**src/rtl/raster_pixel_receiver_if.sv**
```systemverilog
// Framebuffer write port. The master holds FB_ADDR/FB_DATA stable with FB_WE high
// until the slave answers FB_READY; a word transfers in every cycle with FB_WE && FB_READY.
interface raster_pixel_receiver_if #(
    parameter int ADDR_W = 17
);
    logic              FB_WE;
    logic              FB_READY;
    logic [ADDR_W-1:0] FB_ADDR;
    logic [15:0]       FB_DATA;

    modport master (output FB_WE, output FB_ADDR, output FB_DATA, input FB_READY);
    modport slave  (input FB_WE, input FB_ADDR, input FB_DATA, output FB_READY);
endinterface

```
**src/rtl/raster_pixel_receiver.sv**
```systemverilog
// Deserialises rasterizer pixels, clips them to the framebuffer and queues writes.
// Optional macro ALPHA_DISCARD_EN: pixels with colour bit 0 clear are treated as clipped.
module raster_pixel_receiver #(
    parameter int FB_W       = 320,
    parameter int FB_H       = 240,
    parameter int FRAC       = 6,
    parameter int FIFO_DEPTH = 4,
    parameter int ADDR_W     = 17
) (
    input  logic                    CLK,
    input  logic                    RST,
    input  logic                    VALID,
    input  logic                    PX,
    input  logic                    PY,
    input  logic                    C,
    input  logic                    DONE,
    input  logic                    CLR,
    raster_pixel_receiver_if.master fb,
    output logic                    FRAME_DONE,
    output logic [16:0]             PIX_COUNT,
    output logic [16:0]             CLIP_COUNT,
    output logic                    OVERFLOW,
    output logic                    PROTO_ERR,
    output logic [1:0]              dbg_state
);
    localparam int PTR_W = $clog2(FIFO_DEPTH);
    localparam int CRD_W = 16 - FRAC;

    typedef enum logic [1:0] {IDLE = 2'd0, SHIFT = 2'd1, CHECK = 2'd2} state_t;

    state_t            state_q, state_d;
    logic [3:0]        bit_cnt_q, bit_cnt_d;
    logic [15:0]       sx_q, sx_d, sy_q, sy_d, sc_q, sc_d;
    logic [PTR_W:0]    wr_ptr_q, wr_ptr_d, rd_ptr_q, rd_ptr_d;
    logic [ADDR_W-1:0] addr_mem_q [FIFO_DEPTH];
    logic [ADDR_W-1:0] addr_mem_d [FIFO_DEPTH];
    logic [15:0]       data_mem_q [FIFO_DEPTH];
    logic [15:0]       data_mem_d [FIFO_DEPTH];
    logic [16:0]       pix_cnt_q, pix_cnt_d, clip_cnt_q, clip_cnt_d;
    logic              ovf_q, ovf_d, perr_q, perr_d, done_pend_q, done_pend_d;

    logic [CRD_W-1:0]  x_int, y_int;
    logic [ADDR_W-1:0] pix_addr;
    logic              coord_clip, clipped, check, push, pop;
    logic              fifo_empty, fifo_full, frame_done;

    function automatic logic [16:0] sat_inc(input logic [16:0] v);
        return (v == 17'h1FFFF) ? v : v + 17'd1;
    endfunction

    assign x_int      = sx_q[15:FRAC];
    assign y_int      = sy_q[15:FRAC];
    assign coord_clip = sx_q[15] | sy_q[15] | (32'(x_int) >= 32'(FB_W)) | (32'(y_int) >= 32'(FB_H));
    assign pix_addr   = ADDR_W'(y_int) * ADDR_W'(FB_W) + ADDR_W'(x_int);
`ifdef ALPHA_DISCARD_EN
    assign clipped    = coord_clip | ~sc_q[0];
`else
    assign clipped    = coord_clip;
`endif

    // Extra pointer bit distinguishes full from empty when the indices match.
    assign fifo_empty = (wr_ptr_q == rd_ptr_q);
    assign fifo_full  = (wr_ptr_q[PTR_W] != rd_ptr_q[PTR_W]) &&
                        (wr_ptr_q[PTR_W-1:0] == rd_ptr_q[PTR_W-1:0]);
    assign pop        = !fifo_empty && fb.FB_READY;
    assign check      = (state_q == CHECK);
    assign push       = check && !clipped && (!fifo_full || pop);
    assign frame_done = done_pend_q && (state_q == IDLE) && !VALID && fifo_empty;

    assign fb.FB_WE    = !fifo_empty;
    assign fb.FB_ADDR  = fifo_empty ? '0 : addr_mem_q[rd_ptr_q[PTR_W-1:0]];
    assign fb.FB_DATA  = fifo_empty ? '0 : data_mem_q[rd_ptr_q[PTR_W-1:0]];
    assign FRAME_DONE  = frame_done;
    assign PIX_COUNT   = pix_cnt_q;
    assign CLIP_COUNT  = clip_cnt_q;
    assign OVERFLOW    = ovf_q;
    assign PROTO_ERR   = perr_q;
    assign dbg_state   = state_q;

    always_comb begin
        state_d   = state_q;
        bit_cnt_d = bit_cnt_q;
        sx_d      = sx_q;
        sy_d      = sy_q;
        sc_d      = sc_q;
        perr_d    = perr_q;
        case (state_q)
            IDLE: begin
                if (VALID) begin
                    state_d   = SHIFT;
                    bit_cnt_d = '0;
                end
            end
            SHIFT: begin
                sx_d      = {sx_q[14:0], PX};
                sy_d      = {sy_q[14:0], PY};
                sc_d      = {sc_q[14:0], C};
                bit_cnt_d = bit_cnt_q + 4'd1;
                if (VALID) perr_d = 1'b1;
                if (bit_cnt_q == 4'd15) state_d = CHECK;
            end
            CHECK: begin
                // A new transfer may start in the classification cycle.
                if (VALID) begin
                    state_d   = SHIFT;
                    bit_cnt_d = '0;
                end else begin
                    state_d   = IDLE;
                end
            end
            default: state_d = IDLE;
        endcase
        if (CLR) perr_d = 1'b0;
    end

    always_comb begin
        wr_ptr_d    = wr_ptr_q;
        rd_ptr_d    = rd_ptr_q;
        addr_mem_d  = addr_mem_q;
        data_mem_d  = data_mem_q;
        pix_cnt_d   = pix_cnt_q;
        clip_cnt_d  = clip_cnt_q;
        ovf_d       = ovf_q;
        if (push) begin
            addr_mem_d[wr_ptr_q[PTR_W-1:0]] = pix_addr;
            data_mem_d[wr_ptr_q[PTR_W-1:0]] = sc_q;
            wr_ptr_d = wr_ptr_q + (PTR_W+1)'(1);
        end
        if (pop) rd_ptr_d = rd_ptr_q + (PTR_W+1)'(1);
        if (check) begin
            if (clipped)   clip_cnt_d = sat_inc(clip_cnt_q);
            else if (push) pix_cnt_d  = sat_inc(pix_cnt_q);
            else           ovf_d      = 1'b1;
        end
        if (CLR) begin
            pix_cnt_d  = '0;
            clip_cnt_d = '0;
            ovf_d      = 1'b0;
        end
        done_pend_d = DONE | (done_pend_q & ~frame_done);
    end

    always_ff @(posedge CLK) begin
        if (RST) begin
            state_q     <= IDLE;
            bit_cnt_q   <= '0;
            sx_q        <= '0;
            sy_q        <= '0;
            sc_q        <= '0;
            wr_ptr_q    <= '0;
            rd_ptr_q    <= '0;
            pix_cnt_q   <= '0;
            clip_cnt_q  <= '0;
            ovf_q       <= 1'b0;
            perr_q      <= 1'b0;
            done_pend_q <= 1'b0;
        end else begin
            state_q     <= state_d;
            bit_cnt_q   <= bit_cnt_d;
            sx_q        <= sx_d;
            sy_q        <= sy_d;
            sc_q        <= sc_d;
            wr_ptr_q    <= wr_ptr_d;
            rd_ptr_q    <= rd_ptr_d;
            pix_cnt_q   <= pix_cnt_d;
            clip_cnt_q  <= clip_cnt_d;
            ovf_q       <= ovf_d;
            perr_q      <= perr_d;
            done_pend_q <= done_pend_d;
        end
    end

    always_ff @(posedge CLK) begin
        addr_mem_q <= addr_mem_d;
        data_mem_q <= data_mem_d;
    end
endmodule
```
**src/flat_wrapper.sv**
```systemverilog
// flat-port wrapper written by rule: the top's interface ports become plain ports
module raster_pixel_receiver_flat 
#(
    parameter int FB_W       = 320,
    parameter int FB_H       = 240,
    parameter int FRAC       = 6,
    parameter int FIFO_DEPTH = 4,
    parameter int ADDR_W     = 17
)
  (CLK, RST, VALID, PX, PY, C, DONE, CLR, FRAME_DONE, PIX_COUNT, CLIP_COUNT, OVERFLOW, PROTO_ERR, dbg_state, fb_FB_WE, fb_FB_ADDR, fb_FB_DATA, fb_FB_READY);
  raster_pixel_receiver_if #(.ADDR_W(ADDR_W)) fb_i ();
  input  logic CLK;
  input  logic RST;
  input  logic VALID;
  input  logic PX;
  input  logic PY;
  input  logic C;
  input  logic DONE;
  input  logic CLR;
  output logic FRAME_DONE;
  output logic [16:0] PIX_COUNT;
  output logic [16:0] CLIP_COUNT;
  output logic OVERFLOW;
  output logic PROTO_ERR;
  output logic [1:0] dbg_state;
  output wire logic [$bits(fb_i.FB_WE)-1:0] fb_FB_WE;
  output wire logic [$bits(fb_i.FB_ADDR)-1:0] fb_FB_ADDR;
  output wire logic [$bits(fb_i.FB_DATA)-1:0] fb_FB_DATA;
  input wire logic [$bits(fb_i.FB_READY)-1:0] fb_FB_READY;
  assign fb_FB_WE = fb_i.FB_WE;
  assign fb_FB_ADDR = fb_i.FB_ADDR;
  assign fb_FB_DATA = fb_i.FB_DATA;
  assign fb_i.FB_READY = fb_FB_READY;
  raster_pixel_receiver #(.FB_W(FB_W), .FB_H(FB_H), .FRAC(FRAC), .FIFO_DEPTH(FIFO_DEPTH), .ADDR_W(ADDR_W)) u_core (.CLK(CLK), .RST(RST), .VALID(VALID), .PX(PX), .PY(PY), .C(C), .DONE(DONE), .CLR(CLR), .fb(fb_i), .FRAME_DONE(FRAME_DONE), .PIX_COUNT(PIX_COUNT), .CLIP_COUNT(CLIP_COUNT), .OVERFLOW(OVERFLOW), .PROTO_ERR(PROTO_ERR), .dbg_state(dbg_state));
endmodule
```
**config.mk**
```make
export PLATFORM = ihp-sg13g2
export DESIGN_NAME = raster_pixel_receiver_flat
export DESIGN_NICKNAME = d
export VERILOG_FILES = /design/src/rtl/raster_pixel_receiver_if.sv /design/src/rtl/raster_pixel_receiver.sv /design/src/flat_wrapper.sv
export SDC_FILE = /design/constraint.sdc
export NUM_CORES = 1
export LEC_CHECK = 0
export ABC_AREA = 1
export BUFFER_PORTS_ARGS = -buffer_cell sg13g2_buf_4
export CAP_MARGIN = 0
export CORE_MARGIN = 20
export CORE_UTILIZATION = 35
export CTS_CLUSTER_SIZE = 7
export DETAILED_ROUTE_END_ITERATION = 7
export GPL_ROUTABILITY_DRIVEN = 0
export SLEW_MARGIN = 0
export SYNTH_ARGS = -nofsm -noshare
export SYNTH_HDL_FRONTEND = slang
export SYNTH_SLANG_ARGS = --single-unit
export TNS_END_PERCENT = 10
```
**constraint.sdc**
```tcl
create_clock -name CLK -period 1.6 [get_ports CLK]
set_input_delay 0.48 -clock CLK [delete_from_list [all_inputs] [get_ports CLK]]
set_output_delay 0.48 -clock CLK [all_outputs]
set_load 0.02 [all_outputs]
```
* Yosys cells after proc, flatten, opt, wreduce, memory -nomap -nowiden
Cells that the tools add are included.
** Storage, ports and cells
- Logic and storage cells :: 98
- Output and inout port bits :: 73
- Bits in registers :: 229
- Bits of input ports :: 9
** Operators by class
- Order comparisons :: 5
- Multipliers :: 1
- Reduce and logical (&&, ||, !) cells :: 23
- Equal/unequal tests :: 11
- Bitwise logic cells :: 12
- Muxes and demuxes :: 20
- Add/sub/neg operators :: 6
** Operators by type and width (number)
- $bwmux W68 :: 1
- $mux W17 :: 4
- $bwmux W64 :: 1
- $mux W16 :: 4
- $add A17 B1 Y17 const B :: 2
- $bmux W17 S2 :: 1
- $demux W17 S2 :: 1
- $eq A17 B17 Y1 const B :: 2
- $bmux W16 S2 :: 1
- $demux W16 S2 :: 1
- $add A17 B10 Y17 :: 1
- $mul A10 B3 Y11 const B :: 1
- $ge A10 B8 Y1 const B :: 1
- $ge A10 B9 Y1 const B :: 1
- $logic_and A1 B1 Y1 :: 8
- $pmux W4 S2 :: 1
- $add A3 B1 Y3 const B :: 2
- $ge A3 B3 Y1 const B :: 2
- $not A2 Y3 :: 2
- $pmux W2 S3 :: 1
- $reduce_and A2 Y1 :: 3
- $reduce_and A3 Y1 :: 2
- $not A1 Y1 :: 5
- $add A4 B1 Y4 const B :: 1
- other kinds (20) :: 29

* Logic depth before layout (Yosys ltp)
Gate-level depths: netlist (run 1).
- Word-level depth :: 8
- Mapped depth :: 18
- Gate-level depth less buffers :: 17

* Worst setup path before layout (run 1)
Ideal clock, no wire load.
- Path type :: reg-to-reg
- From :: register u_core.sy_q[7]
- To :: register u_core.addr_mem_q[16] (netlist bit)
- Buffers on the path :: 1
- Slack :: 0.112 ns
- Cell stages (with the launch flop) :: 15
- Required time :: 1.483 ns
- Clock period less this slack :: 1.488 ns
- Arrival time :: 1.371 ns
- Setup time :: 0.117 ns
- Cell sequence :: dfrbpq_1 > buf_8 > xnor2_1 > o21ai_1 > a21oi_2 > o21ai_1 > nand2_2 > nor2_2 > nand2_2 > nor2_2 > nand2b_2 > nor2_2 > nand2b_2 > nand3_1 > nand2_1
** On the way
- Cells in the longest elaborated chain, start to end :: 5
- Elaborated cells between the ends (all ways) :: 8
- Those cells by class :: 1 x add/sub; 1 x mul; 1 x order compare; 1 x mux; 1 x bitwise; 3 x reduce/logical
** Ends and longest elaborated chain
- start: declaration :: RTL line raster_pixel_receiver.sv:33 : logic [15:0] sx_q, sx_d, sy_q, sy_d, sc_q, sc_d;
- start signal: assignment :: RTL line raster_pixel_receiver.sv:161 : sy_q <= sy_d;
- branches (longest 5 deep; another with $add A17 B10 Y17)
- end signal: assignment :: RTL line raster_pixel_receiver.sv:174 : addr_mem_q <= addr_mem_d;
- end: declaration :: RTL line raster_pixel_receiver.sv:35 : logic [ADDR_W-1:0] addr_mem_q [FIFO_DEPTH];
Parallel ways; which one is timed is not known.
A chain may end at the register's enable or synchronous reset.

* Worst setup path after layout (run 1)
- From :: register u_core.rd_ptr_q[0]
- To :: output fb_FB_DATA[1]
** On the way
- Cells in the longest elaborated chain, start to end :: 5
- Elaborated cells between the ends (all ways) :: 6
- Those cells by class :: 1 x eq/ne; 4 x mux; 1 x bitwise
** Ends and longest elaborated chain
- start: declaration :: RTL line raster_pixel_receiver.sv:34 : logic [PTR_W:0] wr_ptr_q, wr_ptr_d, rd_ptr_q, rd_ptr_d;
- start signal: assignment :: RTL line raster_pixel_receiver.sv:164 : rd_ptr_q <= rd_ptr_d;
- $not A2 Y3 (implied by the code) :: RTL line raster_pixel_receiver.sv:72 : assign fb.FB_DATA = fifo_empty ? '0 : data_mem_q[rd_ptr_q[PTR_W-1:0]];
- $bmux W16 S2 :: RTL line raster_pixel_receiver.sv:72
- $mux W16 (implied by the code) (2 in series) :: RTL line raster_pixel_receiver.sv:72
- $mux W16 * :: RTL line raster_pixel_receiver.sv:72
- end: declaration :: RTL line flat_wrapper.sv:28 : output wire logic [$bits(fb_i.FB_DATA)-1:0] fb_FB_DATA;
Every way passes the cells marked *; elsewhere a longest branch is shown, timed or not. The select of a mux whose other input is x is not followed.

==> results_dict.tcl, run 1 <==
set metrics [dict create \
    crit_required_ns 1.12 \
    cts_made_buffers 42 \
    leakage_nw 1930 \
    fin_worst_skew_ns 0.00941 \
    insertion_delay_ns 0.30 \
    dr.pass1.iters 4 \
    grt_pass1_wl_um 57900 \
    htreeDepth 3 \
    synth_cell_types 32 \
    drc_errors 0 \
    syn2layout_area_growth_pct 33.1 \
    period_needed_ns 1.72 \
    rows 61 \
    cts_buffer_depth 3 \
    cts_tree "built" \
    dieHeight_um 276 \
    dp.final_hpwl_um 27300 \
    drt_iter0_markers 360 \
    slew_viol_final 0 \
    dr_total_vias 8845 \
    status "complete, but fails checks" \
    maxCapViolations 0 \
    slew_headroom_pct 88.3 \
    ys.warnings.count 1 \
    tap-cell-count 0 \
    antenna_left 0 \
    violations "setup timing" \
    ir_drop_mv 10.2 \
    antenna_found_initial 0 \
    max_freq_mhz 583 \
    hold_viol_final 0 \
    setup_ws_ns -0.116 \
    wl_per_cell_um 21.9 \
    numPortBuffers 81 \
    initial_core_util_pct 36.0 \
    syn_area_per_cell_sq_um 16.2 \
    n_antenna_cell 0 \
    syn_area_sq_um 19500 \
    fp.dieW_um 276 \
    nNetsFinal 1657 \
    final_common_cell "tiehi" \
    power_density_nw_per_um2 556 \
    ios 82 \
    final_util_pct 47.8 \
    arrival_ns 1.24 \
    seq_area_frac_synth_pct 57.4 \
    mostFrequentLayoutCells "tiehi, dfrbpq_1, a21oi_1" \
    grt_pass1_vias 9347 \
    cts_hold_buf 0 \
    worst-path-max-fanout 6 \
    synthCells 1206 \
    critPathKind "flop to output pin" \
    worstHoldPathType "flop to flop" \
    dr.max_layer_used "Metal4" \
    ys_ff_latch 229 \
    dr_wl_metal4_um 443 \
    drt-vias-per-instance 5.35 \
    endpoint_kind "output pin" \
    dieArea_sq_um 76300 \
    fanout_violations 0 \
    cts.sinks 229 \
    layout-drive-gt1-share_pct 17.3 \
    wl_metal2_um 19700 \
    dp_slack_ns -0.127 \
    grt_max_degree 9 \
    placeableCoreArea_sq_um 54300 \
    tightest_slew_ns 0.292 \
    path_clk_slew_ns 0.03 \
    rsz0062_at_grt "yes" \
    grt_usage_pct 6.25 \
    wirelength_um 36300 \
    worstSetupStartpointType "flop" \
    overflow 0 \
    finalCritPeriodShare_pct 107 \
    cts-root-buf "buf_8" \
    finalSetupViolCount 62 \
    wl_metal3_um 16200 \
]
[Yosys cell counts (all sizes together)]
master	n	area share, %
nand2	130	5.0
nand2b	13	0.66
xnor2	19	1.4
nor3	37	1.8
nor2	166	6.3
nand3	17	0.79
tiehi	1	0.037
a22oi	1	0.056
and2	3	0.14
dfrbpq	229	57
a221oi	34	2.5
inv	117	3.3
and4	1	0.074
nor2b	15	0.73
nor4	4	0.22
nand3b	1	0.065
buf	80	3.4
xor2	14	1.0
o21ai	150	7.0
nand4	3	0.17
a21oi	170	7.9
and3	1	0.065
[routing by layer]
metal | GRT usage (%) | vias up
Metal4 | 0 | 0
Metal5 | 0 | -
Metal2 | 15.1 | 3919
Metal3 | 10.3 | 74
Metal1 | - | 4852
[timing repair]
item,4_1_cts,5_1_grt
setup buffers,8,16
pin swaps,15,24
resized for setup,52,72
endpoints found under the hold margin,0,0
endpoints found under the setup margin,88,165
[layout make-up]
class | instances | area (sq um)
fillers | 3162 | 28300
flip-flops and latches | 229 | 11200
multi-input cells | 779 | 7170
repair buffers | 250 | 3240
clock buffers | 49 | 2030
tie cells | 229 | 1660
inverters | 117 | 659
clock inverters | 1 | 7.26
[state kept, by name, indices dropped and copies added (netlist names)]
| register | count |
|---|---|
| u_core.data_mem_q | 64 |
| u_core.PIX_COUNT | 17 |
| u_core.wr_ptr_q | 3 |
| u_core.sy_q | 16 |
| u_core.sc_q | 16 |
| u_core.bit_cnt_q | 4 |
| u_core.PROTO_ERR | 1 |
| u_core.done_pend_q | 1 |
| u_core.sx_q | 16 |
| u_core.OVERFLOW | 1 |
| u_core.CLIP_COUNT | 17 |
| u_core.addr_mem_q | 68 |
| u_core.dbg_state | 2 |
| u_core.rd_ptr_q | 3 |
[logic make-up (layout without fill, tap and decap cells)]
| group | count (synthesis) | after routing | synth area share, % |
|---|---|---|---|
| buffers and inverters | 197 | 417 | 6.66 |
| and+or+nand+nor | 391 | 391 | 16.0 |
| other | 1 | 229 | 0.0371 |
| xor gates and xnor gates | 33 | 33 | 2.45 |
| DFF | 229 | 229 | 57.4 |
| AOI/OAI and AO/OA | 355 | 355 | 17.5 |
[per-stage QoR]
stage	cell area, sq um	hold slack [ns]	TNS (ns)	cells	power [mW]
floorplan	21200	0.268	0	1434	8.46
global placement	23100	0.276	-2.07	1581	8.61
detailed placement	23100	0.280	-3.49	1581	8.62
CTS	25500	0.286	-4.30	1638	14.5
global route	26000	0.296	-13.63	1654	14.8
finish	26000	0.285	-4.42	1654	14.5
[final timing paths]
path	startpoint	end	slack (ns)	depth (start not counted)
max	u_core.rd_ptr_q[0]	fb_FB_DATA[1]	-0.12	7
min	u_core.sy_q[0]	u_core.sy_q[1]	0.28	2
max reg2reg	u_core.wr_ptr_q[0]	u_core.addr_mem_q[31]	-0.09	19
min reg2reg	u_core.sy_q[0]	u_core.sy_q[1]	0.28	2
[report_power, final]
part           internal (mW)  switching [mW]
combinational          0.179           0.386
sequential              7.94          0.0653
clock                   4.03            1.85
total                   12.2            2.30
[worst max-delay path: stages, from the launching register on]
cell and delay (ns):
dfrbpq_2 0.21, buf_8 0.09, nor2_2 0.04, buf_8 0.09
buf_8 0.07, a221oi_1 0.25, nor2_1 0.08, buf_4 0.10
Power figures use the tool's default switching activity.
==> inputs of run 2 (changes only) <==
--- a/config.mk
+++ b/config.mk
@@ -10,9 +10,11 @@
 export CAP_MARGIN = 0
 export CORE_MARGIN = 20
 export CORE_UTILIZATION = 35
+export CTS_BUF_LIST = sg13g2_buf_2
 export CTS_CLUSTER_SIZE = 7
 export DETAILED_ROUTE_END_ITERATION = 7
 export GPL_ROUTABILITY_DRIVEN = 0
+export MAX_ROUTING_LAYER = Metal4
 export SLEW_MARGIN = 0
 export SYNTH_ARGS = -nofsm -noshare
 export SYNTH_HDL_FRONTEND = slang
==> results_dict.tcl, run 2 (same netlist as run 1, synthesis figures left out) <==
set metrics [dict create \
    fp.dieW_um 276 \
    setup_ws_ns -0.274 \
    reg2reg_to "u_core.addr_mem_q[55]" \
    initial_core_util_pct 36.0 \
    slew_headroom_pct 87.6 \
    status "complete, but fails checks" \
    hold_viol_final 0 \
    dieHeight_um 276 \
    arrival_ns 1.39 \
    cp_slowest_stage_delay_ns 0.22 \
    tightest_slew_ns 0.312 \
    ios 82 \
    dr_wl_metal4_um 314 \
    rows 61 \
    rrSetupSlack_ns 0 \
    mostFrequentLayoutCells "tiehi, dfrbpq_1, a21oi_1" \
    fin_cells 1695 \
    finalSetupViolCount 36 \
    dp_slack_ns -0.127 \
    wl_per_cell_um 21.6 \
    drc_errors 0 \
    final_area_sq_um 25200 \
    overflow 0 \
    finalCritPeriodShare_pct 117 \
    cts.sinks 229 \
    grt_usage_pct 8.69 \
    place_area_sq_um 23100 \
    dieArea_sq_um 76300 \
    worstSetupStartpointType "flop" \
    whs_endpoint "u_core.done_pend_q" \
    ir_drop_mv 11.1 \
    critPathKind "flop to output pin" \
    r2r-start "u_core.sx_q[13]" \
    antenna_found_initial 0 \
    cts_buffer_depth 3 \
    leakage_nw 1950 \
    final_util_pct 46.4 \
    dr.max_layer_used "Metal4" \
    dr.pass1.iters 4 \
    rsz0062_at_grt "yes" \
    slew_viol_final 0 \
    cts-root-buf "buf_2" \
    violations "setup timing" \
    grt_pass1_vias 9566 \
    crit_top_cell "buf_8" \
    wirelength_um 36600 \
    wl_metal3_um 16200 \
    cp_top_family "buffers and inverters" \
    grt_pass1_wl_um 58500 \
    crit_buf_inv 4 \
    endpoint_kind "output pin" \
    largest_register "u_core.addr_mem_q" \
    largest_reg_flops 68 \
    grt_max_degree 9 \
    holdPathStages 2 \
    fin_worst_skew_ns 0.0353 \
    worst-path-max-fanout 8 \
    path_clk_slew_ns 0.06 \
    placeableCoreArea_sq_um 54300 \
    insertion_delay_ns 0.47 \
    power_mw 10.8 \
    worstHoldPathType "input pin to flop" \
    numPortBuffers 81 \
    layout-drive-gt1-share_pct 20.4 \
    nNetsFinal 1677 \
    fanout_violations 0 \
    crit_required_ns 1.12 \
    crit_chain "buf_8 -> buf_8 -> buf_8 -> o21ai_1 -> a21oi_2 -> a221oi_1 -> nor2_1 -> buf_4" \
    htreeDepth 3 \
    wl_metal2_um 20100 \
    dp.final_hpwl_um 27300 \
    n_antenna_cell 0 \
    fillers 3256 \
    tap-cell-count 0 \
    antenna_left 0 \
    dp_cells 1581 \
    ff2ff_path_depth 14 \
    drt-vias-per-instance 5.24 \
    period_needed_ns 1.87 \
    power_density_nw_per_um2 430 \
    crit_path_top_delay_cell "dfrbpq_2" \
    maxCapViolations 0 \
    biggestRegsByFlops "u_core.addr_mem_q (68), u_core.data_mem_q (64)" \
    dr_total_vias 8878 \
    min_from "RST" \
    final_common_cell "tiehi" \
    max_freq_mhz 534 \
    cts_tree "built" \
    cts_made_buffers 64 \
    drt_iter0_markers 332 \
    syn2layout_area_growth_pct 28.9 \
]
run 2: changes by cell type in the layout (fill, tap and decap cells not counted), sizes merged:
cell / change
inv: +27
buf: +14
run 2: cell type report:
| cell class | count | area (sq um) | share of cell area, % |
|---|---|---|---|
| Timing Repair Buffer | 248 | 3600 | 14.3 |
| Clock inverter | 28 | 161 | 0.641 |
| Sequential cell | 229 | 11200 | 44.6 |
| Tie cell | 229 | 1660 | 6.60 |
| Clock buffer | 65 | 590 | 2.34 |
| Inverter | 117 | 668 | 2.65 |
| Multi-Input combinational cell | 779 | 7270 | 28.9 |
run 2: worst max path at each step:
stage,slack [ns],startpoint,cells after the start,to
2_1_floorplan,0.11,u_core.sy_q[7],14,u_core.addr_mem_q[16]
5_1_grt,-0.43,u_core.rd_ptr_q[0],7,fb_FB_DATA[0]
3_3_place_gp,-0.09,u_core.rd_ptr_q[1],7,fb_FB_DATA[3]
4_1_cts,-0.30,u_core.rd_ptr_q[1],7,FRAME_DONE
3_5_place_dp,-0.13,u_core.rd_ptr_q[1],7,fb_FB_ADDR[0]
6_report,-0.27,u_core.rd_ptr_q[0],8,fb_FB_DATA[2]
run 2: through the flow:
step	hold slack (ns)	setup TNS, ns
after floorplan	0.268	0
after global placement	0.276	-2.07
after detailed placement	0.280	-3.49
after CTS	0.168	-27.38
after global routing	0.109	-17.81
final	0.188	-8.72
run 2: routing by layer:
layer	track usage (%)	up-vias
Metal5	-	-
Metal1	-	4897
Metal4	0	0
Metal2	15.2	3922
Metal3	10.4	59
run 2: worst reg2reg max path: cells and delay by family, from the launching register on:
kind / cells / stage delay [ns]
flip-flops: 1 / 0.22
AND/OR/NAND/NOR: 5 / 0.50
AO/OA/AOI/OAI: 3 / 0.25
buffers and inverters: 6 / 0.52
run 2: where the power goes:
group	switching, mW	internal [mW]
Combinational	0.393	0.186
Clock	1.46	0.852
Sequential	0.0695	7.88
Total	1.92	8.91
run 2: timing repair:
item / CTS / global route
resized for setup: 95 / 103
pin swaps: 11 / 30
setup endpoints to repair: 94 / 192
setup buffers: 14 / 14
hold buffers: 0 / 0
==> inputs of run 3 (changes only) <==
==> constraint.sdc (replaced) <==
create_clock -name CLK -period 2.19 [get_ports CLK]
set_input_delay 0.657 -clock CLK [delete_from_list [all_inputs] [get_ports CLK]]
set_output_delay 0.657 -clock CLK [all_outputs]
set_load 0.02 [all_outputs]
==> results_dict.tcl, run 3 (same netlist as run 1, synthesis figures left out) <==
set metrics [dict create \
    cts_buffer_depth 3 \
    maxCapViolations 0 \
    ios 82 \
    worstHoldPathType "flop to flop" \
    syn2layout_area_growth_pct 22.9 \
    initial_core_util_pct 36.0 \
    grt_max_degree 17 \
    dieHeight_um 276 \
    wirelength_um 35400 \
    layout-drive-gt1-share_pct 14.7 \
    numPortBuffers 81 \
    dp.final_hpwl_um 26900 \
    cts_made_buffers 74 \
    switching_power_mw 1.39 \
    leakage_nw 1990 \
    slew_viol_final 0 \
    crit_chain "xnor2_1 -> nand2_1 -> nor2_2 -> buf_2 -> buf_8 -> buf_8 -> nor2_1 -> buf_4" \
    tightest_slew_ns 0.290 \
    cts-root-buf "buf_2" \
    largest_reg_flops 68 \
    dp_cells 1543 \
    grt_usage_pct 8.50 \
    hold_viol_final 0 \
    overflow 0 \
    worstSetupStartpointType "flop" \
    cts_hold_buf 0 \
    slew_headroom_pct 88.4 \
    setup_ws_ns 0.0893 \
    grt_pass1_wl_um 57300 \
    nNetsFinal 1642 \
    wl_per_cell_um 21.3 \
    dieArea_sq_um 76300 \
    status "complete, but fails checks" \
    dr.pass1.iters 4 \
    grt_pass1_vias 9309 \
    finalCritPeriodShare_pct 95.9 \
    dp_slack_ns 0.249 \
    fanout_violations 1 \
    rsz0062_at_grt "yes" \
    fin_cells 1661 \
    path_clk_slew_ns 0.05 \
    biggestRegsByFlops "u_core.addr_mem_q (68), u_core.data_mem_q (64)" \
    finalSetupTns_ns 0 \
    rows 61 \
    n_antenna_cell 0 \
    htreeDepth 4 \
    drc_errors 0 \
    p_seq_share_pct 72.3 \
    combPwrFrac_pct 4.9 \
    antenna_found_initial 0 \
    dr_total_vias 8790 \
    final_common_cell "tiehi" \
    swShare_pct 17.4 \
    period_needed_ns 2.10 \
    intPower_mw 6.64 \
    cts.sinks 229 \
    endpoint_kind "output pin" \
    tap-cell-count 0 \
    hold_ws_ns 0.292 \
    finalSetupViolCount 0 \
    crit_top_cell "buf_8" \
    final_area_sq_um 24000 \
    cp_slowest_stage_delay_ns 0.25 \
    violations "fanout limit" \
    drt-vias-per-instance 5.29 \
    max_freq_mhz 476 \
    crit_path_top_delay_cell "dfrbpq_2" \
    clock_power_share_pct 22.8 \
    crit_required_ns 1.53 \
    final_util_pct 44.2 \
    power_density_nw_per_um2 334 \
    fp.dieW_um 276 \
    antenna_left 0 \
    arrival_ns 1.44 \
    drt_iter0_markers 317 \
    ir_drop_mv 3.41 \
    placeableCoreArea_sq_um 54300 \
    insertion_delay_ns 0.48 \
    critPathKind "flop to output pin" \
    largest_register "u_core.addr_mem_q" \
    power_mw 8.03 \
    worst-path-max-fanout 8 \
    fin_worst_skew_ns 0.0401 \
    mostFrequentLayoutCells "tiehi, dfrbpq_1, a21oi_1" \
    place_area_sq_um 22600 \
    cts_tree "built" \
]
==> run 3: cell types whose count changed in the layout (fill, tap and decap cells not counted), moves of 11 or more <==
cell / delta
nand2_1: +14
nor2_2: -19
a21oi_1: +11
buf_8: -33
nor2_1: +19
a21oi_2: -11
nand2_2: -14
==> run 3: worst max-delay path, delay by kind of cell (launching register included) <==
kind,cells,cell delay [ns]
XOR/XNOR,1,0.12
AND/OR/NAND/NOR,3,0.22
flip-flops,1,0.25
buffers and inverters,4,0.39
==> run 3: timing repair <==
action	4_1_cts	5_1_grt
gates resized for setup	24	57
hold endpoints to repair	0	0
setup endpoints to repair	34	34
setup buffers	0	14
pin swaps	1	14
==> run 3: area by class of cell <==
type | instances | area, sq um
fillers | 3349 | 30300
multi-input cells | 779 | 7050
clock buffers | 81 | 735
inverters | 117 | 651
repair buffers | 203 | 2570
clock inverters | 23 | 132
tie cells | 229 | 1660
flip-flops and latches | 229 | 11200
==> run 3: metal layers <==
metal	GRT usage [%]	wire, um	share of wire [%]	vias to the layer above
Metal5	-	0	0	-
Metal4	0	302	0.85	0
Metal3	10.5	16300	46	73
Metal2	14.5	18700	53	3893
Metal1	-	-	-	4824
==> run 3: path summary, 6_finish.rpt <==
kind | from | end | slack [ns] | cells past startpoint
worst min register to register | u_core.sx_q[2] | u_core.sx_q[3] | 0.29 | 2
worst max register to register | u_core.sx_q[13] | u_core.addr_mem_q[2] | 0.36 | 13
worst max-delay path | u_core.rd_ptr_q[0] | fb_FB_DATA[3] | 0.09 | 8
worst min-delay path | u_core.sx_q[2] | u_core.sx_q[3] | 0.29 | 2
==> run 3: power groups by stage <==
stage	registers, mW	logic, mW	clock network (mW)
6_report	5.81	0.395	1.83
3_5_place_dp	5.89	0.390	0
5_1_grt	5.80	0.456	2.06
3_3_place_gp	5.89	0.382	0
2_1_floorplan	5.87	0.305	0
4_1_cts	5.80	0.391	1.86
